Note: the PDK is modified. The flow below ran on ASAP7 with modified .lib files, in which the cells' delays, pin capacitances and power were randomly rescaled. The results are therefore not those of the original ASAP7. The other PDK files (.lef, .gds, wire RC) are unchanged.

<file path="config.mk">
export PLATFORM = asap7
export DESIGN_NAME = arcade_input_mapper
export DESIGN_NICKNAME = d
export VERILOG_FILES = /design/src/rtl/arcade_input_pkg.sv /design/src/rtl/coin_pulser.sv /design/src/rtl/arcade_input_mapper.sv
export SDC_FILE = /design/constraint.sdc
export NUM_CORES = 1
export LEC_CHECK = 0
export BUFFER_PORTS_ARGS = -buffer_cell BUFx4_ASAP7_75t_R
export CORE_MARGIN = 1.2
export CORE_UTILIZATION = 50
export CORNER = TC
export DETAILED_ROUTE_END_ITERATION = 8
export MAX_ROUTING_LAYER = M5
export PLACE_DENSITY_LB_ADDON = 0.25
export SLEW_MARGIN = 0
export SYNTH_ARGS = -nofsm -noshare
export SYNTH_HDL_FRONTEND = slang
export SYNTH_HIERARCHICAL = 1
export SYNTH_MINIMUM_KEEP_SIZE = 0
export SYNTH_SLANG_ARGS = --single-unit
export TC_NLDM_LIB_FILES = /design/modified/asap7sc7p5t_AO_RVT_TT_nldm_211120.lib /design/modified/asap7sc7p5t_INVBUF_RVT_TT_nldm_220122.lib /design/modified/asap7sc7p5t_OA_RVT_TT_nldm_211120.lib /design/modified/asap7sc7p5t_SIMPLE_RVT_TT_nldm_211120.lib /design/modified/asap7sc7p5t_SEQ_RVT_TT_nldm_220123.lib
</file>
<file path="constraint.sdc">
# times in ps, capacitances in fF
create_clock -name clk_sys -period 260 [get_ports clk_sys]
set_clock_uncertainty 5 [all_clocks]
set_input_delay 13 -clock clk_sys [delete_from_list [all_inputs] [get_ports clk_sys]]
set_output_delay 13 -clock clk_sys [all_outputs]
set_load 1 [all_outputs]
</file>
<file path="src/rtl/arcade_input_pkg.sv">
// arcade_input_pkg: PS/2 key codes, joystick bit layout, rotate and coin-FSM types
package arcade_input_pkg;
  localparam logic [7:0] PS2_REL = 8'hF0;
  localparam logic [7:0] PS2_EXT = 8'hE0;
  // arrows are matched on the 8-bit code alone; every other key on {extended, code}
  localparam logic [7:0] K_P1_UP    = 8'h75;
  localparam logic [7:0] K_P1_DOWN  = 8'h72;
  localparam logic [7:0] K_P1_LEFT  = 8'h6B;
  localparam logic [7:0] K_P1_RIGHT = 8'h74;
  localparam logic [8:0] K_P1_FIRE0_ALT = 9'h014;
  localparam logic [35:0] K_P1_FIRE = {9'h01A, 9'h012, 9'h011, 9'h029};
  localparam logic [8:0] K_P2_UP    = 9'h02D;
  localparam logic [8:0] K_P2_DOWN  = 9'h02B;
  localparam logic [8:0] K_P2_LEFT  = 9'h023;
  localparam logic [8:0] K_P2_RIGHT = 9'h034;
  localparam logic [35:0] K_P2_FIRE = {9'h01D, 9'h015, 9'h01B, 9'h01C};
  localparam logic [8:0] K_START1 = 9'h005;
  localparam logic [8:0] K_START2 = 9'h006;
  localparam logic [8:0] K_COIN1  = 9'h02E;
  localparam logic [8:0] K_COIN2  = 9'h036;
  typedef enum logic [1:0] {ROT_NONE, ROT_CW, ROT_CCW, ROT_180} rot_e;
  typedef enum logic [1:0] {C_IDLE, C_PULSE, C_HOLD} coin_state_e;
  function automatic int jfire(input int i);
    return 4 + i;
  endfunction
  function automatic int jstart(input int n);
    return 4 + n;
  endfunction
  function automatic int jcoin(input int n);
    return 5 + n;
  endfunction
  // d and result are {up,down,left,right}
  function automatic logic [3:0] rot_dir(input logic [3:0] d, input rot_e m);
    return m == ROT_CW  ? {d[1], d[0], d[2], d[3]} :
           m == ROT_CCW ? {d[0], d[1], d[3], d[2]} :
           m == ROT_180 ? {d[2], d[3], d[0], d[1]} : d;
  endfunction
endpackage

</file>
<file path="src/rtl/coin_pulser.sv">
// coin_pulser: one fixed-width coin pulse per request assertion
module coin_pulser
  import arcade_input_pkg::*;
#(
  parameter int COIN_PULSE_CYCLES = 2400000
) (
  input  logic clk_sys,
  input  logic reset_n,
  input  logic req,
  output logic coin
);
  localparam int CW = COIN_PULSE_CYCLES > 1 ? $clog2(COIN_PULSE_CYCLES) : 1;
  localparam logic [CW-1:0] C_LOAD = CW'(COIN_PULSE_CYCLES - 1);
  coin_state_e r_state, w_next;
  logic [CW-1:0] r_cnt, w_cnt;
  always_ff @(posedge clk_sys or negedge reset_n) begin
    if (!reset_n) begin
      r_state <= C_IDLE;
      r_cnt <= '0;
    end else begin
      r_state <= w_next;
      r_cnt <= w_cnt;
    end
  end
  always_comb begin
    w_next = r_state;
    w_cnt = r_cnt;
    case (r_state)
      C_IDLE: if (req) begin
        w_next = C_PULSE;
        w_cnt = C_LOAD;
      end
      C_PULSE: if (r_cnt == '0) w_next = C_HOLD; else w_cnt = r_cnt - 1'b1;
      C_HOLD: if (!req) w_next = C_IDLE;
      default: w_next = C_IDLE;
    endcase
  end
  assign coin = r_state == C_PULSE;
endmodule

</file>
<file path="src/rtl/arcade_input_mapper.sv">
// arcade_input_mapper: merges PS/2 keys and two joysticks into per-player arcade controls
module arcade_input_mapper
  import arcade_input_pkg::*;
#(
  parameter int NUM_BTN = 2,
  parameter int COIN_PULSE_CYCLES = 2400000,
  parameter int AUTOFIRE_FRAMES = 3,
  parameter int COIN_ON_START = 0
) (
  input  logic               clk_sys,
  input  logic               reset_n,
  input  logic [64:0]        ps2_key,
  input  logic [15:0]        joystick_0,
  input  logic [15:0]        joystick_1,
  input  logic [1:0]         rotate,
  input  logic [NUM_BTN-1:0] autofire_en,
  input  logic               ce_frame,
  output logic [3:0]         p1_dir,
  output logic [3:0]         p2_dir,
  output logic [NUM_BTN-1:0] p1_btn,
  output logic [NUM_BTN-1:0] p2_btn,
  output logic               start1,
  output logic               start2,
  output logic               coin1,
  output logic               coin2
);
  localparam int AW = AUTOFIRE_FRAMES > 1 ? $clog2(AUTOFIRE_FRAMES) : 1;
  localparam logic [AW-1:0] AF_LAST = AW'(AUTOFIRE_FRAMES - 1);
  localparam int JF = jfire(0);
  localparam int JS = jstart(NUM_BTN);
  localparam int JC = jcoin(NUM_BTN);
  localparam int KS = 2 * NUM_BTN + 12;
  // key-state layout: {coin[1:0], start[1:0], p2 btn, p2 dir, p1 btn, p1 dir}
  logic r_tgl, r_phase;
  logic [AW-1:0] r_af_cnt;
  logic [KS-1:0] r_ks, w_hit;
  logic w_ev, w_pr;
  logic [8:0] w_key;
  logic [3:0] w_h1_dir, w_h2_dir, w_raw1_dir, w_raw2_dir;
  logic [NUM_BTN-1:0] w_h1_btn, w_h2_btn, w_raw1_btn, w_raw2_btn, w_af_mask;
  logic [1:0] w_start, w_coin, w_coin_req;
  logic w_unused;
  always_comb begin
    w_ev = ps2_key[64] != r_tgl && ps2_key[63:24] == '0;
    w_pr = ps2_key[15:8] != PS2_REL;
    w_key = {w_pr ? ps2_key[15:8] == PS2_EXT : ps2_key[23:16] == PS2_EXT, ps2_key[7:0]};
    w_h1_dir = w_ev ? {ps2_key[7:0] == K_P1_UP, ps2_key[7:0] == K_P1_DOWN,
                       ps2_key[7:0] == K_P1_LEFT, ps2_key[7:0] == K_P1_RIGHT} : 4'b0;
    w_h2_dir = w_ev ? {w_key == K_P2_UP, w_key == K_P2_DOWN,
                       w_key == K_P2_LEFT, w_key == K_P2_RIGHT} : 4'b0;
    w_h1_btn = '0;
    w_h2_btn = '0;
    for (int i = 0; i < NUM_BTN; i++) begin
      w_h1_btn[i] = w_ev && (w_key == K_P1_FIRE[9*i+:9] || (i == 0 && w_key == K_P1_FIRE0_ALT));
      w_h2_btn[i] = w_ev && w_key == K_P2_FIRE[9*i+:9];
    end
    w_hit = {w_ev && w_key == K_COIN2, w_ev && w_key == K_COIN1,
             w_ev && w_key == K_START2, w_ev && w_key == K_START1,
             w_h2_btn, w_h2_dir, w_h1_btn, w_h1_dir};
  end
  assign w_raw1_dir = r_ks[3:0] | joystick_0[3:0];
  assign w_raw1_btn = r_ks[4+:NUM_BTN] | joystick_0[JF+:NUM_BTN];
  assign w_raw2_dir = r_ks[4+NUM_BTN+:4] | joystick_1[3:0];
  assign w_raw2_btn = r_ks[8+NUM_BTN+:NUM_BTN] | joystick_1[JF+:NUM_BTN];
  assign w_start = r_ks[8+2*NUM_BTN+:2] | {joystick_1[JS], joystick_0[JS]};
  assign w_coin = r_ks[10+2*NUM_BTN+:2] | {joystick_1[JC], joystick_0[JC]};
  assign w_coin_req = w_coin | (COIN_ON_START != 0 ? w_start : 2'b00);
  assign w_af_mask = ~autofire_en | {NUM_BTN{r_phase}};
  assign w_unused = &{1'b0, joystick_0[15:JC+1], joystick_1[15:JC+1]};
  always_ff @(posedge clk_sys or negedge reset_n) begin
    if (!reset_n) begin
      r_tgl <= 1'b0;
      r_ks <= '0;
      r_af_cnt <= '0;
      r_phase <= 1'b0;
      p1_dir <= '0;
      p2_dir <= '0;
      p1_btn <= '0;
      p2_btn <= '0;
      start1 <= 1'b0;
      start2 <= 1'b0;
    end else begin
      r_tgl <= ps2_key[64];
      r_ks <= w_pr ? r_ks | w_hit : r_ks & ~w_hit;
      if (ce_frame) begin
        r_af_cnt <= r_af_cnt == AF_LAST ? '0 : r_af_cnt + 1'b1;
        if (r_af_cnt == AF_LAST) r_phase <= ~r_phase;
      end
      p1_dir <= rot_dir(w_raw1_dir, rot_e'(rotate));
      p2_dir <= rot_dir(w_raw2_dir, rot_e'(rotate));
      p1_btn <= w_raw1_btn & w_af_mask;
      p2_btn <= w_raw2_btn & w_af_mask;
      start1 <= w_start[0];
      start2 <= w_start[1];
    end
  end
  coin_pulser #(.COIN_PULSE_CYCLES(COIN_PULSE_CYCLES)) u_coin1 (
    .clk_sys(clk_sys), .reset_n(reset_n), .req(w_coin_req[0]), .coin(coin1)
  );
  coin_pulser #(.COIN_PULSE_CYCLES(COIN_PULSE_CYCLES)) u_coin2 (
    .clk_sys(clk_sys), .reset_n(reset_n), .req(w_coin_req[1]), .coin(coin2)
  );
endmodule

</file>
<file path="asap7_excerpts/config.mk">
# From asap7/config.mk (excerpt)
# A value set with ?= is a default, which the design's own settings replace.
export DONT_USE_CELLS          = *x1p*_ASAP7* *xp*_ASAP7*
export DONT_USE_CELLS          += SDF* ICG*
export IO_PLACER_H             ?= M4
export IO_PLACER_V             ?= M5
export PLACE_DENSITY ?= 0.60
export MIN_ROUTING_LAYER       ?= M2
export MIN_CLK_ROUTING_LAYER   ?= M4
export MAX_ROUTING_LAYER       ?= M7
</file>
<file path="asap7_excerpts/tech.lef">
# From asap7/lef/asap7_tech_1x_201209.lef (excerpt)
LAYER M1
  TYPE ROUTING ;
  DIRECTION VERTICAL ;
  PITCH 0.036 ;
  WIDTH 0.018 ;
END M1
LAYER M2
  TYPE ROUTING ;
  DIRECTION HORIZONTAL ;
  WIDTH 0.018 ;
  PITCH 0.045 0.036 ;
END M2
LAYER M3
  TYPE ROUTING ;
  DIRECTION VERTICAL ;
  PITCH 0.036 ;
  WIDTH 0.018 ;
END M3
LAYER M4
  TYPE ROUTING ;
  DIRECTION HORIZONTAL ;
  PITCH 0.048 ;
  WIDTH 0.024 ;
END M4
LAYER M5
  TYPE ROUTING ;
  DIRECTION VERTICAL ;
  PITCH 0.048 ;
  WIDTH 0.024 ;
END M5
LAYER M6
  TYPE ROUTING ;
  DIRECTION HORIZONTAL ;
  PITCH 0.064 ;
  WIDTH 0.032 ;
END M6
LAYER M7
  TYPE ROUTING ;
  DIRECTION VERTICAL ;
  PITCH 0.064 ;
  WIDTH 0.032 ;
  TYPE ROUTING ;
  DIRECTION VERTICAL ;
END M7
# From asap7/lef/asap7sc7p5t_28_R_1x_220121a.lef (excerpt)
SITE asap7sc7p5t
  CLASS CORE ;
  SIZE 0.054 BY 0.270 ;
END asap7sc7p5t
</file>
<file path="asap7_excerpts/setRC.tcl">
# From asap7/setRC.tcl (excerpt)
# kohm/um and fF/um, for estimates until the routed wires are extracted.
set_layer_rc -layer M2 -resistance 4.62311E-02 -capacitance 1.84542E-01
set_layer_rc -layer M3 -resistance 3.63251E-02 -capacitance 1.53955E-01
set_layer_rc -layer M4 -resistance 2.03083E-02 -capacitance 1.89434E-01
set_layer_rc -layer M5 -resistance 1.93005E-02 -capacitance 1.71593E-01
set_layer_rc -layer M6 -resistance 1.18619E-02 -capacitance 1.76146E-01
set_layer_rc -layer M7 -resistance 1.25311E-02 -capacitance 1.47030E-01
set_wire_rc -signal -resistance 3.23151E-02 -capacitance 1.73323E-01
set_wire_rc -clock -resistance 5.13971E-02 -capacitance 1.44549E-01
</file>
<file path="asap7_excerpts/modified/cells.lib">
/* modified .lib: these are not the original PDK's values */
/* Excerpt of the modified library that the flow read. Cells: for some kinds of gate, the type with
   the most instances after synthesis of run 1. Some cells of the worst setup path after layout of
   run 1 are included. Some of that path's arcs have their delay table, with only the index points
   near the path's slews and loads. Where several tables fit an arc's edges, the slowest sets its
   delay; tables that set no delay on this path are left out. The other tables are samples, cut to
   their first index points. Units and nominal conditions, the same in each file, are given once.
   Everything else is left out. */
/* /design/modified/asap7sc7p5t_AO_RVT_TT_nldm_211120.lib (modified) */
library (asap7sc7p5t_AO_RVT_TT_nldm_211120) {
  delay_model : table_lookup;
  capacitive_load_unit (1,ff);
  leakage_power_unit : "1pW";
  time_unit : "1ps";
  voltage_unit : "1V";
  nom_voltage : 0.7;
  lu_table_template (delay_template_7x7_x1) {
    variable_1 : input_net_transition;
    variable_2 : total_output_net_capacitance;
  }
  power_lut_template (power_template_7x7_x1) {
    variable_1 : input_transition_time;
    variable_2 : total_output_net_capacitance;
  }
  cell (AO21x1_ASAP7_75t_R) {
    area : 0.08748;
    leakage_power () {
      value : 89.7864;
    }
    pin (Y) {
      direction : output;
      function : "(A1 * A2) + (B)";
      max_capacitance : 46.08;
      internal_power () {
        related_pin : "B";
        when : "(!A1 * !A2)";
        rise_power (power_template_7x7_x1) {
          index_1 ("5, 10, 20");
          index_2 ("0.72, 1.44");
          values ( \
            "0.0929862, 0.0967159", \
            "0.089159, 0.092678", \
            "0.0854091, 0.0883749" \
          );
        }
      }
    }
    pin (A1) {
      direction : input;
      capacitance : 0.411459;
      rise_capacitance : 0.411459;
      fall_capacitance : 0.405134;
    }
    pin (A2) {
      direction : input;
      capacitance : 0.421815;
      rise_capacitance : 0.421815;
      fall_capacitance : 0.421511;
    }
    pin (B) {
      direction : input;
      capacitance : 0.422345;
      rise_capacitance : 0.417737;
      fall_capacitance : 0.422345;
    }
  }
  cell (AO21x2_ASAP7_75t_R) {
    area : 0.10206;
    pin (Y) {
      direction : output;
      function : "(A1 * A2) + (B)";
      max_capacitance : 92.16;
      timing () {
        related_pin : "A1";
        timing_sense : positive_unate;
        timing_type : combinational;
        cell_rise (delay_template_7x7_x1) {
          index_1 ("20, 40");
          index_2 ("2.88, 5.76, 11.52, 23.04");
          values ( \
            "21.2885, 26.2399, 35.3959, 53.2961", \
            "24.3437, 29.3395, 38.5224, 56.3719" \
          );
        }
      }
    }
    pin (A1) {
      direction : input;
      capacitance : 0.411691;
      rise_capacitance : 0.411691;
      fall_capacitance : 0.406087;
    }
    pin (A2) {
      direction : input;
      capacitance : 0.423132;
      rise_capacitance : 0.423132;
      fall_capacitance : 0.422835;
    }
    pin (B) {
      direction : input;
      capacitance : 0.42361;
      rise_capacitance : 0.418252;
      fall_capacitance : 0.42361;
    }
  }
}
/* /design/modified/asap7sc7p5t_INVBUF_RVT_TT_nldm_220122.lib (modified) */
library (asap7sc7p5t_INVBUF_RVT_TT_nldm_211120) {
  lu_table_template (delay_template_7x7_x1) {
    variable_1 : input_net_transition;
    variable_2 : total_output_net_capacitance;
  }
  cell (BUFx2_ASAP7_75t_R) {
    area : 0.0729;
    leakage_power () {
      value : 99.591;
    }
    pin (Y) {
      direction : output;
      function : "A";
      max_capacitance : 92.16;
      timing () {
        related_pin : "A";
        timing_sense : positive_unate;
        timing_type : combinational;
        cell_rise (delay_template_7x7_x1) {
          index_1 ("5, 10, 20");
          index_2 ("1.44, 2.88, 5.76");
          values ( \
            "15.0824, 18.0353, 23.3565", \
            "16.6656, 19.5565, 24.9752", \
            "19.5428, 22.4532, 27.7509" \
          );
        }
      }
    }
    pin (A) {
      direction : input;
      capacitance : 0.45948;
      rise_capacitance : 0.45948;
      fall_capacitance : 0.459438;
    }
  }
  cell (INVx1_ASAP7_75t_R) {
    area : 0.04374;
    leakage_power () {
      value : 46.5545;
    }
    pin (Y) {
      direction : output;
      function : "!A";
      max_capacitance : 46.08;
      timing () {
        related_pin : "A";
        timing_sense : negative_unate;
        timing_type : combinational;
        cell_rise (delay_template_7x7_x1) {
          index_1 ("5, 10");
          index_2 ("0.72, 1.44, 2.88");
          values ( \
            "7.80508, 11.1206, 17.6003", \
            "9.83028, 13.126, 19.5636" \
          );
        }
      }
    }
    pin (A) {
      direction : input;
      capacitance : 0.421551;
      rise_capacitance : 0.421551;
      fall_capacitance : 0.42136;
    }
  }
}
/* /design/modified/asap7sc7p5t_OA_RVT_TT_nldm_211120.lib (modified) */
library (asap7sc7p5t_OA_RVT_TT_nldm_211120) {
  lu_table_template (delay_template_7x7_x1) {
    variable_1 : input_net_transition;
    variable_2 : total_output_net_capacitance;
  }
  cell (OA211x2_ASAP7_75t_R) {
    area : 0.11664;
    pin (Y) {
      direction : output;
      function : "(A1 * B * C) + (A2 * B * C)";
      max_capacitance : 92.16;
      timing () {
        related_pin : "C";
        timing_sense : positive_unate;
        timing_type : combinational;
        when : "(A1 * !A2 * B)";
        cell_rise (delay_template_7x7_x1) {
          index_1 ("5, 10, 20");
          index_2 ("1.44, 2.88");
          values ( \
            "27.2437, 31.3882", \
            "28.2983, 32.4518", \
            "30.1584, 34.3029" \
          );
        }
      }
    }
    pin (A1) {
      direction : input;
      capacitance : 0.331903;
      rise_capacitance : 0.328524;
      fall_capacitance : 0.331903;
    }
    pin (A2) {
      direction : input;
      capacitance : 0.351497;
      rise_capacitance : 0.351323;
      fall_capacitance : 0.351497;
    }
    pin (B) {
      direction : input;
      capacitance : 0.267792;
      rise_capacitance : 0.267792;
      fall_capacitance : 0.263533;
    }
    pin (C) {
      direction : input;
      capacitance : 0.275029;
      rise_capacitance : 0.275029;
      fall_capacitance : 0.269182;
    }
  }
  cell (OA21x2_ASAP7_75t_R) {
    area : 0.10206;
    leakage_power () {
      value : 106.693;
    }
    pin (Y) {
      direction : output;
      function : "(A1 * B) + (A2 * B)";
      max_capacitance : 92.16;
    }
    pin (A1) {
      direction : input;
      capacitance : 0.377185;
      rise_capacitance : 0.372059;
      fall_capacitance : 0.377185;
    }
    pin (A2) {
      direction : input;
      capacitance : 0.397726;
      rise_capacitance : 0.397068;
      fall_capacitance : 0.397726;
    }
    pin (B) {
      direction : input;
      capacitance : 0.389405;
      rise_capacitance : 0.389405;
      fall_capacitance : 0.384275;
    }
  }
}
/* /design/modified/asap7sc7p5t_SIMPLE_RVT_TT_nldm_211120.lib (modified) */
library (asap7sc7p5t_SIMPLE_RVT_TT_nldm_211120) {
  lu_table_template (delay_template_7x7_x1) {
    variable_1 : input_net_transition;
    variable_2 : total_output_net_capacitance;
  }
  power_lut_template (power_template_7x7_x1) {
    variable_1 : input_transition_time;
    variable_2 : total_output_net_capacitance;
  }
  cell (AND2x2_ASAP7_75t_R) {
    area : 0.08748;
    leakage_power () {
      value : 133.31;
    }
    pin (Y) {
      direction : output;
      function : "(A * B)";
      max_capacitance : 92.16;
    }
    pin (A) {
      direction : input;
      capacitance : 0.347995;
      rise_capacitance : 0.347995;
      fall_capacitance : 0.338474;
    }
    pin (B) {
      direction : input;
      capacitance : 0.378952;
      rise_capacitance : 0.378738;
      fall_capacitance : 0.378952;
    }
  }
  cell (AND4x1_ASAP7_75t_R) {
    area : 0.10206;
    pin (Y) {
      direction : output;
      function : "(A * B * C * D)";
      max_capacitance : 46.08;
      timing () {
        related_pin : "D";
        timing_sense : positive_unate;
        timing_type : combinational;
        cell_rise (delay_template_7x7_x1) {
          index_1 ("20, 40, 80");
          index_2 ("1.44, 2.88");
          values ( \
            "30.4152, 36.2753", \
            "32.646, 38.5266", \
            "35.9973, 42.0135" \
          );
        }
      }
    }
    pin (A) {
      direction : input;
      capacitance : 0.428126;
      rise_capacitance : 0.427293;
      fall_capacitance : 0.428126;
    }
    pin (B) {
      direction : input;
      capacitance : 0.397815;
      rise_capacitance : 0.397815;
      fall_capacitance : 0.389642;
    }
    pin (C) {
      direction : input;
      capacitance : 0.395499;
      rise_capacitance : 0.395499;
      fall_capacitance : 0.385985;
    }
    pin (D) {
      direction : input;
      capacitance : 0.408801;
      rise_capacitance : 0.408801;
      fall_capacitance : 0.399457;
    }
  }
  cell (NAND2x1_ASAP7_75t_R) {
    area : 0.08748;
    leakage_power () {
      value : 92.1479;
    }
    pin (Y) {
      direction : output;
      function : "(!A) + (!B)";
      max_capacitance : 46.08;
      timing () {
        related_pin : "A";
        timing_sense : negative_unate;
        timing_type : combinational;
        cell_rise (delay_template_7x7_x1) {
          index_1 ("5, 10");
          index_2 ("0.72, 1.44");
          values ( \
            "12.6601, 16.2764", \
            "14.7528, 18.4879" \
          );
        }
      }
      internal_power () {
        related_pin : "B";
        rise_power (power_template_7x7_x1) {
          index_1 ("5, 10, 20");
          index_2 ("0.72, 1.44, 2.88");
          values ( \
            "0.182261, 0.189512, 0.195384", \
            "0.175091, 0.180771, 0.187342", \
            "0.167998, 0.17232, 0.178867" \
          );
        }
      }
    }
    pin (A) {
      direction : input;
      capacitance : 0.861459;
      rise_capacitance : 0.861459;
      fall_capacitance : 0.829955;
    }
    pin (B) {
      direction : input;
      capacitance : 0.861588;
      rise_capacitance : 0.860293;
      fall_capacitance : 0.861588;
    }
  }
  cell (NOR2x1_ASAP7_75t_R) {
    area : 0.08748;
    leakage_power () {
      value : 62.3677;
    }
    pin (Y) {
      direction : output;
      function : "(!A * !B)";
      max_capacitance : 46.08;
      timing () {
        related_pin : "A";
        timing_sense : negative_unate;
        timing_type : combinational;
        cell_rise (delay_template_7x7_x1) {
          index_1 ("5, 10");
          index_2 ("0.72, 1.44, 2.88");
          values ( \
            "6.64724, 8.65669, 12.6153", \
            "7.72415, 9.74946, 13.7287" \
          );
        }
      }
    }
    pin (A) {
      direction : input;
      capacitance : 0.741006;
      rise_capacitance : 0.71317;
      fall_capacitance : 0.741006;
    }
    pin (B) {
      direction : input;
      capacitance : 0.752713;
      rise_capacitance : 0.752713;
      fall_capacitance : 0.750885;
    }
  }
  cell (OR3x1_ASAP7_75t_R) {
    area : 0.08748;
    pin (Y) {
      direction : output;
      function : "(A) + (B) + (C)";
      max_capacitance : 46.08;
      timing () {
        related_pin : "C";
        timing_sense : positive_unate;
        timing_type : combinational;
        cell_rise (delay_template_7x7_x1) {
          index_1 ("10, 20, 40");
          index_2 ("0.72, 1.44, 2.88");
          values ( \
            "20.4978, 24.5235, 32.0536", \
            "24.5161, 28.4854, 36.0032", \
            "30.2656, 34.2874, 41.8606" \
          );
        }
      }
    }
    pin (A) {
      direction : input;
      capacitance : 0.561934;
      rise_capacitance : 0.561934;
      fall_capacitance : 0.559941;
    }
    pin (B) {
      direction : input;
      capacitance : 0.525409;
      rise_capacitance : 0.514656;
      fall_capacitance : 0.525409;
    }
    pin (C) {
      direction : input;
      capacitance : 0.525681;
      rise_capacitance : 0.513924;
      fall_capacitance : 0.525681;
    }
  }
  cell (OR4x1_ASAP7_75t_R) {
    area : 0.10206;
    leakage_power () {
      value : 110.145;
    }
    pin (Y) {
      direction : output;
      function : "(A) + (B) + (C) + (D)";
      max_capacitance : 46.08;
    }
    pin (A) {
      direction : input;
      capacitance : 0.566366;
      rise_capacitance : 0.566366;
      fall_capacitance : 0.562873;
    }
    pin (B) {
      direction : input;
      capacitance : 0.524262;
      rise_capacitance : 0.51402;
      fall_capacitance : 0.524262;
    }
    pin (C) {
      direction : input;
      capacitance : 0.520388;
      rise_capacitance : 0.510178;
      fall_capacitance : 0.520388;
    }
    pin (D) {
      direction : input;
      capacitance : 0.53887;
      rise_capacitance : 0.527052;
      fall_capacitance : 0.53887;
    }
  }
  cell (TIEHIx1_ASAP7_75t_R) {
    area : 0.04374;
    leakage_power () {
      value : 0.99959;
    }
    pin (H) {
      direction : output;
      function : "1";
    }
  }
  cell (XOR2x2_ASAP7_75t_R) {
    area : 0.16038;
    leakage_power () {
      value : 150.756;
    }
    pin (Y) {
      direction : output;
      function : "(A * !B) + (!A * B)";
      max_capacitance : 92.16;
      timing () {
        related_pin : "A";
        timing_sense : positive_unate;
        timing_type : combinational;
        when : "!B";
        cell_rise (delay_template_7x7_x1) {
          index_1 ("5, 10");
          index_2 ("1.44, 2.88");
          values ( \
            "20.3816, 23.8383", \
            "21.449, 24.9032" \
          );
        }
      }
    }
    pin (A) {
      direction : input;
      capacitance : 0.837962;
      rise_capacitance : 0.763624;
      fall_capacitance : 0.837962;
    }
    pin (B) {
      direction : input;
      capacitance : 0.884548;
      rise_capacitance : 0.884548;
      fall_capacitance : 0.877547;
    }
  }
}
/* /design/modified/asap7sc7p5t_SEQ_RVT_TT_nldm_220123.lib (modified) */
library (asap7sc7p5t_SEQ_RVT_TT_nldm_220123) {
  lu_table_template (delay_template_7x7) {
    variable_1 : input_net_transition;
    variable_2 : total_output_net_capacitance;
  }
  power_lut_template (passive_power_template_7x1) {
    variable_1 : input_transition_time;
  }
  cell (DFFASRHQNx1_ASAP7_75t_R) {
    area : 0.37908;
    leakage_power () {
      value : 233.73;
    }
    pin (QN) {
      direction : output;
      function : "IQN";
      max_capacitance : 46.08;
      timing () {
        related_pin : "CLK";
        timing_sense : non_unate;
        timing_type : rising_edge;
        cell_rise (delay_template_7x7) {
          index_1 ("5, 10, 20");
          index_2 ("2.88, 5.76");
          values ( \
            "58.5014, 71.1978", \
            "60.0574, 72.7546", \
            "63.0845, 75.7773" \
          );
        }
      }
    }
    pin (CLK) {
      direction : input;
      capacitance : 0.305513;
      rise_capacitance : 0.305513;
      fall_capacitance : 0.304323;
      internal_power () {
        when : "(!D * !RESETN * !SETN * !QN)";
        rise_power (passive_power_template_7x1) {
          index_1 ("5, 10");
          values ( \
            "0.205601, 0.203363" \
          );
        }
      }
    }
    pin (D) {
      direction : input;
      capacitance : 0.370708;
      rise_capacitance : 0.370708;
      fall_capacitance : 0.368778;
    }
    pin (RESETN) {
      direction : input;
      capacitance : 0.488261;
      rise_capacitance : 0.488261;
      fall_capacitance : 0.486634;
    }
    pin (SETN) {
      direction : input;
      capacitance : 0.712437;
      rise_capacitance : 0.710978;
      fall_capacitance : 0.712437;
    }
    ff (IQN,IQNN) {
      clear : "!SETN";
      clocked_on : "CLK";
      next_state : "!D";
      preset : "!RESETN";
    }
  }
}
</file>
The following results are with the modified .lib, not the original.
======== After elaboration in Yosys (flattened, before gate mapping) ========
Cells that the tools add are included.
word-level totals
  bits in registers ....................... 82
  word-level logic and storage cells ...... 115
operators by class
  add/subtract/negate cells ............... 3
  equal/unequal tests ..................... 37
  multiplexer cells ....................... 25
  bitwise gates (word level) .............. 14
  reduce and logical (&&, ||, !) cells .... 22
operators by type and width
  operator               number
  $mux 22                4
  $pmux 22 s2            2
  $eq 9x6->1 const B     7
  $logic_not 22->1       2
  $sub 22x1->22 const B  2
  $logic_not 40->1       1
  $eq 9x5->1 const B     4
  $eq 8x7->1 const B     4
  $mux 4                 8
  $eq 9x3->1 const B     2
  $and 16x16->16         1
  $eq 8x8->1 const B     2
  $mux 16                1
  $not 16->16            1
  $or 16x16->16          1
  $mux 2                 7
  $ne 2x2->1 const B     6
  $pmux 2 s3             2
  $reduce_and 3->1       4
  $eq 2x2->1 const B     5
  $or 2x2->2             5
  $logic_and 1x1->1      9
  $ne 8x8->1 const B     1
  $or 4x4->4             2
  other kinds (12)       18

======== Logic depth before layout (Yosys ltp) ========
Gate-level depths: netlist of run 1.
  depth in word-level cells ............... 8
  gate-level depth with buffers ........... 9
  gate-level depth less buffers ........... 7

======== Cells and area by module ========
The synthesis of run 1 kept the hierarchy.
by module, submodules not included
  module               instances  cells each  area an instance (µm²)  sequential area each (µm²)
  coin_pulser          2          145         22.016                  9.098
  arcade_input_mapper  1          280         34.598                  12.889

======== Least setup slack after synthesis of run 1 ========
Ideal clock, no wire load.
  path kind ............................... reg2reg
  from .................................... register u_coin1.r_cnt[1]
  to ...................................... register u_coin1.r_cnt[18]
  library setup time ...................... 6.5 ps
  data arrival time ....................... 249.0 ps
  required time ........................... 248.5 ps
  path slack .............................. -0.5 ps
  cell stages (with the launch flop) ...... 9
  cell sequence ........................... DFFASRHQNx1 > AND5x2 > AND5x2 > AO21x2 > AND2x4 > BUFx12f > INVx11 > OA211x2 > BUFx6f
on the way
  word-level cells in the longest chain between the ends .. 3
ends and longest elaborated chain
  what                                                      RTL line           source
  from (decl)                                               coin_pulser.sv:15  logic [CW-1:0] r_cnt, w_cnt;
  from (signal assigned)                                    coin_pulser.sv:22  r_cnt <= w_cnt;
  $sub 22x1->22 / $logic_not 22->1 (equally long branches)  coin_pulser.sv:33  C_PULSE: if (r_cnt == '0) w_next = C_HOLD; else w_cnt = r_cnt - 1'b1;
  $mux 22 / $ne 2x2->1 (equally long branches)              --
  $pmux 22 s2 / $reduce_and 3->1 (equally long branches)    --
Parallel ways exist; a longest one is shown, timed or not. The select of a mux whose other input is x is not followed.
A chain may end at the register's enable or synchronous reset.

======== Final worst setup path of run 1 ========
  from .................................... register u_coin1.r_cnt[15]
  to ...................................... register u_coin1.r_cnt[18]
The elaborated chain is that of the path after synthesis.

======== The excerpt's cells in the synthesized netlist of run 1 ========
cells by type
  cell              number  area of all instances (µm²)
  DFFASRHQNx1       82      31.085
  INVx1             60      2.624
  BUFx2             44      3.208
  NAND2x1           41      3.587
  AO21x1            39      3.412
  OA21x2            32      3.266
  AND2x2            27      2.362
  OR4x1             20      2.041
  OR3x1             15      1.312
  AND4x1            14      1.429
  NOR2x1            13      1.137
  XOR2x2            11      1.764
  TIEHIx1           3       0.131
  OA211x2           2       0.233
  AO21x2            2       0.204
  other types (24)  165     20.835
  total             570     78.630

======== Cell delays on the worst setup path of the routed design of run 1 ========
With extracted wires. A load is pins plus wire; the timer also models wire resistance, so a delay can differ from the table's value at that load.
launch
  path kind ............................... reg2reg
  launch clock arrival .................... 53.5 ps
arc by arc
  cell         arc        edges         input wire delay (ps)  slew at the input (ps)  fanout  load (fF)  arc delay (ps)
  DFFASRHQNx1  CLK -> QN  rise -> rise  0.0                    19.4                    5       3.61       65.9
  AND4x1       D -> Y     rise -> rise  0.4                    42.0                    2       1.67       33.7
  AND5x2       C -> Y     rise -> rise  0.1                    19.6                    6       4.94       40.9
  AO21x2       A1 -> Y    rise -> rise  1.1                    27.9                    13      9.56       32.6
  OR3x1        C -> Y     rise -> rise  1.9                    39.2                    1       0.64       29.6
  OA211x2      C -> Y     rise -> rise  0.1                    12.4                    1       0.66       26.5
at the end point
  data arrival time ....................... 286.3 ps
  required time ........................... 292.5 ps
  path slack .............................. 6.2 ps

The following results are with the modified .lib, not the original.
==> results of run 1 <==
[per-layer routing]
layer | part of all wire, % | routed length (microns) | global-route usage [%] | vias up
M6 | 0 | 0 | - | 0
M3 | 50 | 775 | 17.71 | 313
M5 | 3.5 | 54 | 2.986 | 0
M1 | - | - | - | 2313
M4 | 10 | 155 | 3.565 | 49
M7 | 0 | 0 | - | -
M2 | 36 | 550 | 17.66 | 3117
[registers in the layout, summed over array words and instances (netlist names)]
name             count
r_tgl                1
p2_dir               4
u_coin2/r_cnt       22
p1_dir               4
p2_btn               2
u_coin1/r_state      2
u_coin2/r_state      2
start1               1
r_af_cnt             2
r_ks                16
u_coin1/r_cnt       22
start2               1
r_phase              1
p1_btn               2
[final cells by class]
type,count,area (sq um)
Clock buffer,11,1.152
Clock inverter,5,0.4520
Fill cell,782,52.52
Inverter,62,3.003
Multi-Input combinational cell,365,39.25
Sequential cell,82,31.08
Tap cell,90,2.624
Tie cell,82,3.587
Timing Repair Buffer,193,17.89
[logic make-up (layout without fill, tap and decap cells)]
| family | Yosys count | count (layout) | synth area share, % |
|---|---|---|---|
| compound gates | 144 | 144 | 20.23 |
| xor+xnor | 20 | 20 | 4.079 |
| buf+inv | 121 | 271 | 10.50 |
| flops | 82 | 82 | 39.53 |
| other cells | 3 | 82 | 0.1669 |
| simple gates | 200 | 201 | 25.50 |
[layout by cell type, fill, tap and decap left out, types with 7 or more instances in the layout]
cell type / count
OA21x2: 32
AND3x1: 21
OR5x1: 9
AND5x1: 7
AND2x2: 27
NOR2x1: 13
BUFx3: 51
BUFx2: 38
XOR2x2: 11
AND4x1: 14
AOI22x1: 19
NAND2x1: 42
AO21x1: 39
OR4x1: 20
BUFx4: 112
OAI21x1: 17
DFFASRHQNx1: 82
XNOR2x2: 9
OR3x1: 15
INVx1: 60
OR2x2: 13
TIEHIx1: 82
AOI21x1: 26
[repair_timing]
action                                  4_1_cts  5_1_grt
hold buffers                                 37        1
hold endpoints to repair                    101        1
gates resized for setup                       1        1
cloned                                        0        1
endpoints found under the setup margin        4        6
pin swaps                                     0        2
[tightest hold or removal path, delay by kind of cell]
kind | cells | cell delay, ps
AND/OR/NAND/NOR | 1 | 5
AO/OA/AOI/OAI | 3 | 27
buffers and inverters | 2 | 30
[final timing paths]
kind                                      to  slack [ps]
max in group asynchronous  u_coin1/r_cnt[18]         143
setup / recovery           u_coin1/r_cnt[18]           6
hold / removal                     p1_dir[1]           4
setup reg to reg           u_coin1/r_cnt[18]           6
min in group asynchronous           r_ks[14]           9
hold reg to reg            u_coin1/r_cnt[21]          42
[where the power goes]
group	leakage (nW)	internal, mW	switching (mW)
sequential	11.9	0.226	0.00649
combinational	57.2	0.0626	0.0472
clock	1.50	0.0737	0.106
total	70.6	0.362	0.159
[through the flow]
step	std cells	setup TNS, ps	utilization [%]	setup WS, ps
after detailed placement	835	-326.2	62.37	-32.49
after global routing	890	0	65.35	0.6659
after floorplan	649	0	-	1.299
after global placement	835	-275.5	62.37	-25.75
after CTS	888	0	65.22	0.2057
final	890	0	65.35	6.174
==> results.json, run 1 <==
{
  "hold_viol": 0,
  "clockBufferDepth": 2,
  "hold_depth": 6,
  "grt-ovfl-total": 0,
  "core_sq_um": 151.6,
  "fin_crit_ps": 253.8,
  "syn-cell-area_sq_um": 78.63,
  "grt_pass1_vias": 5807,
  "worstPathCellList": "AND4x1 > AND5x2 > AO21x2 > OR3x1 > OA211x2",
  "finalCritPeriodShare_pct": 97.63,
  "relSlewSlack_pct": 29.71,
  "critPathMaxFanout": 13,
  "synth_area_leaders": "DFFASRHQNx1 40%, NAND2x1 4.6%, AO21x1 4.3%",
  "die_w_microns": 14.94,
  "area_growth_syn_to_layout_pct": 25.96,
  "antenna_left": 0,
  "num_vias": 5792,
  "cpLargestDelayFamily": "simple AND/OR/NAND/NOR gates",
  "initial_core_util_pct": 51.88,
  "clock_sinks": 82,
  "routabilityCongestion": 0.5815,
  "drive_above_1_share_pct": 40.38,
  "wl_per_cell_microns": 1.725,
  "synth_top_area_share_pct": 39.53,
  "vdd_drop_max_v": 0.002090,
  "critical_path.max_stage_delay_ps": 66,
  "die_h_microns": 14.94,
  "clkTransAtPathRegs_ps": 19,
  "reg2reg_from": "u_coin1/r_cnt[15]",
  "track_usage_pct": 11.18,
  "io_pins": 120,
  "cts_htree_levels": 3,
  "dr.pass1.iters": 2,
  "cts-root-buf": "BUFx4",
  "totalPowerFinal_mw": 0.5213,
  "diodes": 0,
  "min_from": "joystick_0[1]",
  "via_per_inst": 6.508,
  "crit_slowest_cell": "DFFASRHQNx1",
  "drt_iter0_drc": 131,
  "critical_path.startpoint_type": "flip-flop",
  "wirelength_microns": 1535,
  "synth-seq-cells": 82,
  "rsz0062_at_grt": "no",
  "arrival_ps": 286,
  "finalSetupViolCount": 0,
  "yosysSeqAreaShare_pct": 39.53,
  "p_per_area_nw_per_um2": 5264,
  "cts_setup_buffers": 0,
  "synth_cells": 570,
  "p_leak_nw": 70.58,
  "async_reset_ff_share_pct": 100.0,
  "synth_cell_types": 39,
  "path_buf_inv": 0,
  "crit_type": "reg -> reg",
  "reg2reg_depth": 5,
  "fin_nets": 899,
  "crit_path_end_kind": "flip-flop",
  "place_area_sq_um": 94.52,
  "tightest_slew_ps": 224.9,
  "post-synth-top-area-cell": "DFFASRHQNx1",
  "cts_tree": "built",
  "worst_hold_slack_ps": 3.959,
  "hp-class": "in -> reg",
  "avgSynthCellArea_sq_um": 0.1379,
  "cp.depth": 5,
  "die_area_sq_um": 223.2,
  "max_cap_viol_count": 0,
  "yosysWarnings": 34,
  "cp.required_ps": 292,
  "startpoint": "u_coin1/r_cnt[15]",
  "post-dp-hpwl_microns": 1176,
  "yosysMostFrequentCell": "DFFASRHQNx1",
  "place.port_buffers": 103,
  "grt_first_pass_wirelength_microns": 2559,
  "synth_common_cells": "82 x DFFASRHQNx1, 60 x INVx1, 44 x BUFx2",
  "drc": 0,
  "rows": 45,
  "status": "finished clean",
  "fin_area_sq_um": 99.04,
  "final_max_slew_viol_count": 0,
  "synth_top_flop_cell": "DFFASRHQNx1",
  "fmax_mhz": 3940,
  "clock_latency_ps": 54,
  "grt_max_degree": 75,
  "numCtsBuffers": 9
}
Note: power is estimated with default switching activity, not from simulation.
==> inputs of run 2 (changes only) <==
Settings changed: ABC_AREA set to 1, CELL_PAD_IN_SITES_DETAIL_PLACEMENT set to 1, CELL_PAD_IN_SITES_GLOBAL_PLACEMENT set to 1, CORE_UTILIZATION 50 to 41.
The following results are with the modified .lib, not the original.
==> results.json, run 2 <==
{
  "synth-seq-cells": 82,
  "initial_core_util_pct": 41.74,
  "syn-cell-area_sq_um": 99.55,
  "drc": 0,
  "hp-class": "in -> reg",
  "fin_crit_ps": 245.3,
  "vdd_drop_max_v": 0.005665,
  "finalSetupViolCount": 0,
  "avgSynthCellArea_sq_um": 0.1235,
  "top_regs": "u_coin1/r_cnt (22), u_coin2/r_cnt (22), r_ks (16)",
  "clkTransAtPathRegs_ps": 22,
  "relSlewSlack_pct": 47.35,
  "clock_latency_ps": 55,
  "die_area_sq_um": 323.4,
  "fin_nets": 1169,
  "status": "finished clean",
  "via_per_inst": 5.935,
  "tightest_slew_ps": 168.5,
  "wl_per_cell_microns": 1.682,
  "grt_max_degree": 58,
  "p_per_area_nw_per_um2": 11800,
  "io_pins": 120,
  "rows": 57,
  "cts-root-buf": "BUFx4",
  "async_reset_ff_share_pct": 100.0,
  "place_area_sq_um": 116.8,
  "p_leak_nw": 71.70,
  "reg2reg_setup_slack_ps": 15,
  "grt_pass1_vias": 7174,
  "critical_path.startpoint_type": "flip-flop",
  "drt_iter0_drc": 76,
  "cts_tree": "built",
  "yosysWarnings": 34,
  "layout.cells.non_filler": 1184,
  "routabilityCongestion": 0.5679,
  "critPathMaxFanout": 19,
  "num_vias": 7027,
  "diodes": 0,
  "synth_cell_types": 33,
  "fin_area_sq_um": 123.7,
  "final_common_cell": "NOR2x1",
  "cts_htree_levels": 3,
  "finalCritPeriodShare_pct": 94.35,
  "most-common-layout-cells": "188 x NOR2x1, 130 x INVx1, 112 x BUFx4",
  "yosysMostFrequentCell": "NOR2x1",
  "yosysSeqAreaShare_pct": 31.22,
  "final_max_slew_viol_count": 0,
  "area_growth_syn_to_layout_pct": 24.22,
  "clockBufferDepth": 2,
  "wirelength_microns": 1991,
  "post-dp-hpwl_microns": 1565,
  "post-synth-top-area-cell": "DFFASRHQNx1",
  "fmax_mhz": 4077,
  "synth_common_cells": "190 x NOR2x1, 130 x INVx1, 82 x DFFASRHQNx1",
  "totalPowerFinal_mw": 1.459,
  "cp.required_ps": 293,
  "grt-ovfl-total": 0,
  "synth_area_leaders": "DFFASRHQNx1 31%, NOR2x1 17%, NOR3x1 9.2%",
  "hold_viol": 0,
  "clock_sinks": 82,
  "core_sq_um": 238.5,
  "final_util_pct": 51.85,
  "die_h_microns": 17.98,
  "place.port_buffers": 103,
  "dr.pass1.iters": 3,
  "synth_top_flop_cell": "DFFASRHQNx1",
  "setup_tns_ps": 0,
  "synth_cells": 806,
  "crit_type": "reg -> reg",
  "antenna_left": 0,
  "post-place-cells": 1111,
  "synth_top_area_share_pct": 31.22,
  "die_w_microns": 17.98,
  "track_usage_pct": 10.15,
  "max_cap_viol_count": 0,
  "numCtsBuffers": 9,
  "grt_first_pass_wirelength_microns": 3323,
  "crit_path_end_kind": "flip-flop",
  "drive_above_1_share_pct": 31.87,
  "arrival_ps": 279
}
run 2: timing repair:
action | CTS | global route
hold buffers | 55 | 0
resized for setup | 0 | 2
setup buffers | 0 | 2
hold endpoints to repair | 104 | 0
setup endpoints to repair | 0 | 12
run 2: worst paths after layout:
check                                      start           endpoint  cells past startpoint
worst max-delay path            u_coin1/r_cnt[2]  u_coin1/r_cnt[10]                      8
worst min-delay path                  ps2_key[0]           r_ks[10]                      6
worst max register to register  u_coin1/r_cnt[2]  u_coin1/r_cnt[10]                      8
worst min register to register          r_ks[13]             start2                      3
max in group asynchronous                reset_n   u_coin1/r_cnt[4]                      5
min in group asynchronous                reset_n            r_ks[2]                      5
run 2: cells by family (layout without fill, tap and decap cells):
| group | after synthesis | after routing | share of synthesized area, % |
|---|---|---|---|
| AND/OR/NAND/NOR | 417 | 417 | 43.67 |
| buffers and inverters | 184 | 369 | 10.37 |
| AO/OA/AOI/OAI | 108 | 108 | 12.65 |
| flip-flops | 82 | 82 | 31.22 |
| XOR/XNOR | 12 | 12 | 1.948 |
| other | 3 | 82 | 0.1318 |
run 2: report_power, final:
| part | switching, mW | internal (mW) |
|---|---|---|
| sequential | 0.0644 | 0.327 |
| clock | 0.116 | 0.133 |
| combinational | 0.485 | 0.334 |
run 2: final cells by class:
type                            instances  area [sq um]
Timing Repair Buffer                  193         17.58
Clock inverter                          3        0.4957
Clock buffer                           13         2.027
Tie cell                               82         3.587
Sequential cell                        82         31.08
Tap cell                              114         3.324
Multi-Input combinational cell        537         58.13
Fill cell                            1831         114.8
Inverter                              160         7.436
run 2: worst max-delay path, stage by stage (launching register included):
cell	delay, ps
DFFASRHQNx1	64
NAND2x1	29
NOR2x2	16
NAND2x2	20
NOR2x1	12
AOI21x1	14
BUFx3	40
OAI21x1	16
AOI21x1	9
run 2: routing by layer:
layer	track usage (%)	wire length [microns]	vias to the layer above
M7	-	0	-
M6	-	0	0
M5	1.548	37	0
M4	2.965	148	30
M3	15.70	970	227
M2	17.81	834	3864
M1	-	-	2906
run 2: through the flow:
| stage | hold slack, ps | worst slack, ps |
|---|---|---|
| 2_1_floorplan | -11.05 | 26.67 |
| 3_3_place_gp | 20.21 | 10.46 |
| 3_5_place_dp | 20.39 | 5.082 |
| 4_1_cts | 0.6442 | 4.600 |
| 5_1_grt | 0.2107 | -0.2841 |
| 6_report | 2.888 | 14.70 |
==> inputs of run 3 (changes only) <==
Settings changed: PLACE_DENSITY set to 0.87, PLACE_DENSITY_LB_ADDON 0.25 to unset.
The following results are with the modified .lib, not the original.
==> results.json, run 3 (synthesized netlist as in run 2, its figures left out) <==
{
  "vdd_drop_max_v": 0.003744,
  "critical_path.max_stage_delay_ps": 62,
  "cts-root-buf": "BUFx4",
  "clock_latency_ps": 56,
  "grt_pass1_vias": 7545,
  "fin_crit_ps": 244.1,
  "grt-ovfl-total": 0,
  "rsz0062_at_grt": "no",
  "wirelength_microns": 2148,
  "fmax_mhz": 4096,
  "place.port_buffers": 103,
  "worstPathCellList": "NAND2x2 > NOR2x2 > NAND2x2 > NOR2x1 > AOI21x1 > NOR2x1 > BUFx6f > NOR2x1 > NOR2x1 > INVx2",
  "rows": 57,
  "dr.pass1.iters": 3,
  "cts_tree": "built",
  "diodes": 0,
  "clkPwrFrac_pct": 16.9,
  "path_buf_inv": 2,
  "die_area_sq_um": 323.4,
  "core_sq_um": 238.5,
  "cpLargestDelayFamily": "simple AND/OR/NAND/NOR gates",
  "critPathMaxFanout": 8,
  "crit_slowest_cell": "DFFASRHQNx1",
  "track_usage_pct": 10.99,
  "antenna_left": 0,
  "cts_htree_levels": 3,
  "tightest_slew_ps": 243.7,
  "arrival_ps": 279,
  "die_w_microns": 17.98,
  "grt_max_degree": 83,
  "fin_nets": 1178,
  "cp.required_ps": 295,
  "switchingPower_mw": 0.6793,
  "internal_power_mw": 0.8025,
  "cpMostUsedCell": "NOR2x1",
  "wl_per_cell_microns": 1.801,
  "die_h_microns": 17.98,
  "clkTransAtPathRegs_ps": 22,
  "max_cap_viol_count": 0,
  "totalPowerFinal_mw": 1.482,
  "finalCritPeriodShare_pct": 93.89,
  "hold_viol": 0,
  "setup_tns_ps": 0,
  "crit_path_end_kind": "flip-flop",
  "io_pins": 120,
  "hp-class": "in -> reg",
  "drt_iter0_drc": 98,
  "nFillCells": 1716,
  "reg2reg_setup_slack_ps": 16,
  "top_regs": "u_coin1/r_cnt (22), u_coin2/r_cnt (22), r_ks (16)",
  "clock_sinks": 82,
  "p_leak_nw": 72.69,
  "drc": 0,
  "drive_above_1_share_pct": 32.34,
  "numCtsBuffers": 9,
  "final_common_cell": "NOR2x1",
  "crit_type": "reg -> reg",
  "initial_core_util_pct": 41.74,
  "critical_path.startpoint_type": "flip-flop",
  "post-dp-hpwl_microns": 1617,
  "relSlewSlack_pct": 23.86,
  "most-common-layout-cells": "189 x NOR2x1, 130 x INVx1, 112 x BUFx4",
  "p_sw_share_pct": 45.84,
  "num_vias": 7174,
  "combPwrFrac_pct": 57.2,
  "area_growth_syn_to_layout_pct": 25.22,
  "routabilityCongestion": 0.5716,
  "finalSetupViolCount": 0,
  "grt_first_pass_wirelength_microns": 3576,
  "final_max_slew_viol_count": 0,
  "p_per_area_nw_per_um2": 11890,
  "status": "finished clean",
  "clockBufferDepth": 2,
  "via_per_inst": 6.013,
  "p_seq_share_pct": 25.9
}
-- run 3: power groups by stage --
stage          combinational [mW]  clock, mW  sequential, mW
3_5_place_dp                0.823          0           0.393
3_3_place_gp                0.807          0           0.390
5_1_grt                     0.912      0.267           0.390
6_report                    0.848      0.250           0.384
4_1_cts                     0.848      0.253           0.386
2_1_floorplan               0.645          0           0.412
-- run 3: cell type report --
cell class | instances | area (sq um) | area share [%]
repair buffers | 202 | 18.40 | 14.76
clock buffers | 12 | 1.910 | 1.532
clock inverters | 4 | 0.8456 | 0.6784
multi-input cells | 537 | 58.07 | 46.58
tie cells | 82 | 3.587 | 2.877
well taps | 114 | 3.324 | 2.667
inverters | 160 | 7.436 | 5.965
flip-flops and latches | 82 | 31.08 | 24.94
-- run 3: final timing paths --
check / endpoint / depth (start not counted) / start
min in group asynchronous: u_coin1/r_cnt[19] / 3 / reset_n
hold reg to reg: r_ks[3] / 3 / r_ks[3]
hold / removal: p1_dir[2] / 4 / rotate[0]
setup reg to reg: u_coin1/r_cnt[11] / 10 / u_coin1/r_cnt[5]
max in group asynchronous: r_ks[1] / 3 / reset_n
setup / recovery: u_coin1/r_cnt[11] / 10 / u_coin1/r_cnt[5]
-- run 3: tightest hold or removal path, stage by stage --
cell and delay (ps):
BUFx4 18, INVx1 13, NOR2x1 21, OAI21x1 12
-- run 3: stage by stage --
stage	instances	utilization [%]	setup WS (ps)	hold WS, ps	instance area, sq um
floorplan	885	-	26.67	-11.05	103.0
global placement	1119	49.31	19.14	20.43	117.6
detailed placement	1119	49.31	15.08	20.35	117.6
CTS	1191	52.17	10.50	0.3744	124.4
global route	1193	52.26	3.062	0.8765	124.7
finish	1193	52.26	15.89	2.525	124.7
-- run 3: repair_timing --
item / 4_1_cts / 5_1_grt
resized for setup: 0 / 1
endpoints found under the hold margin: 106 / 1
setup buffers: 0 / 1
setup endpoints to repair: 0 / 4
hold buffers: 56 / 1
-- run 3: metal layers --
layer	wire, microns	up-vias	track usage [%]
M7	0	-	-
M6	0	0	-
M5	43	0	1.985
M4	183	41	3.194
M3	1147	276	18.85
M2	774	3934	16.80
M1	-	2923	-
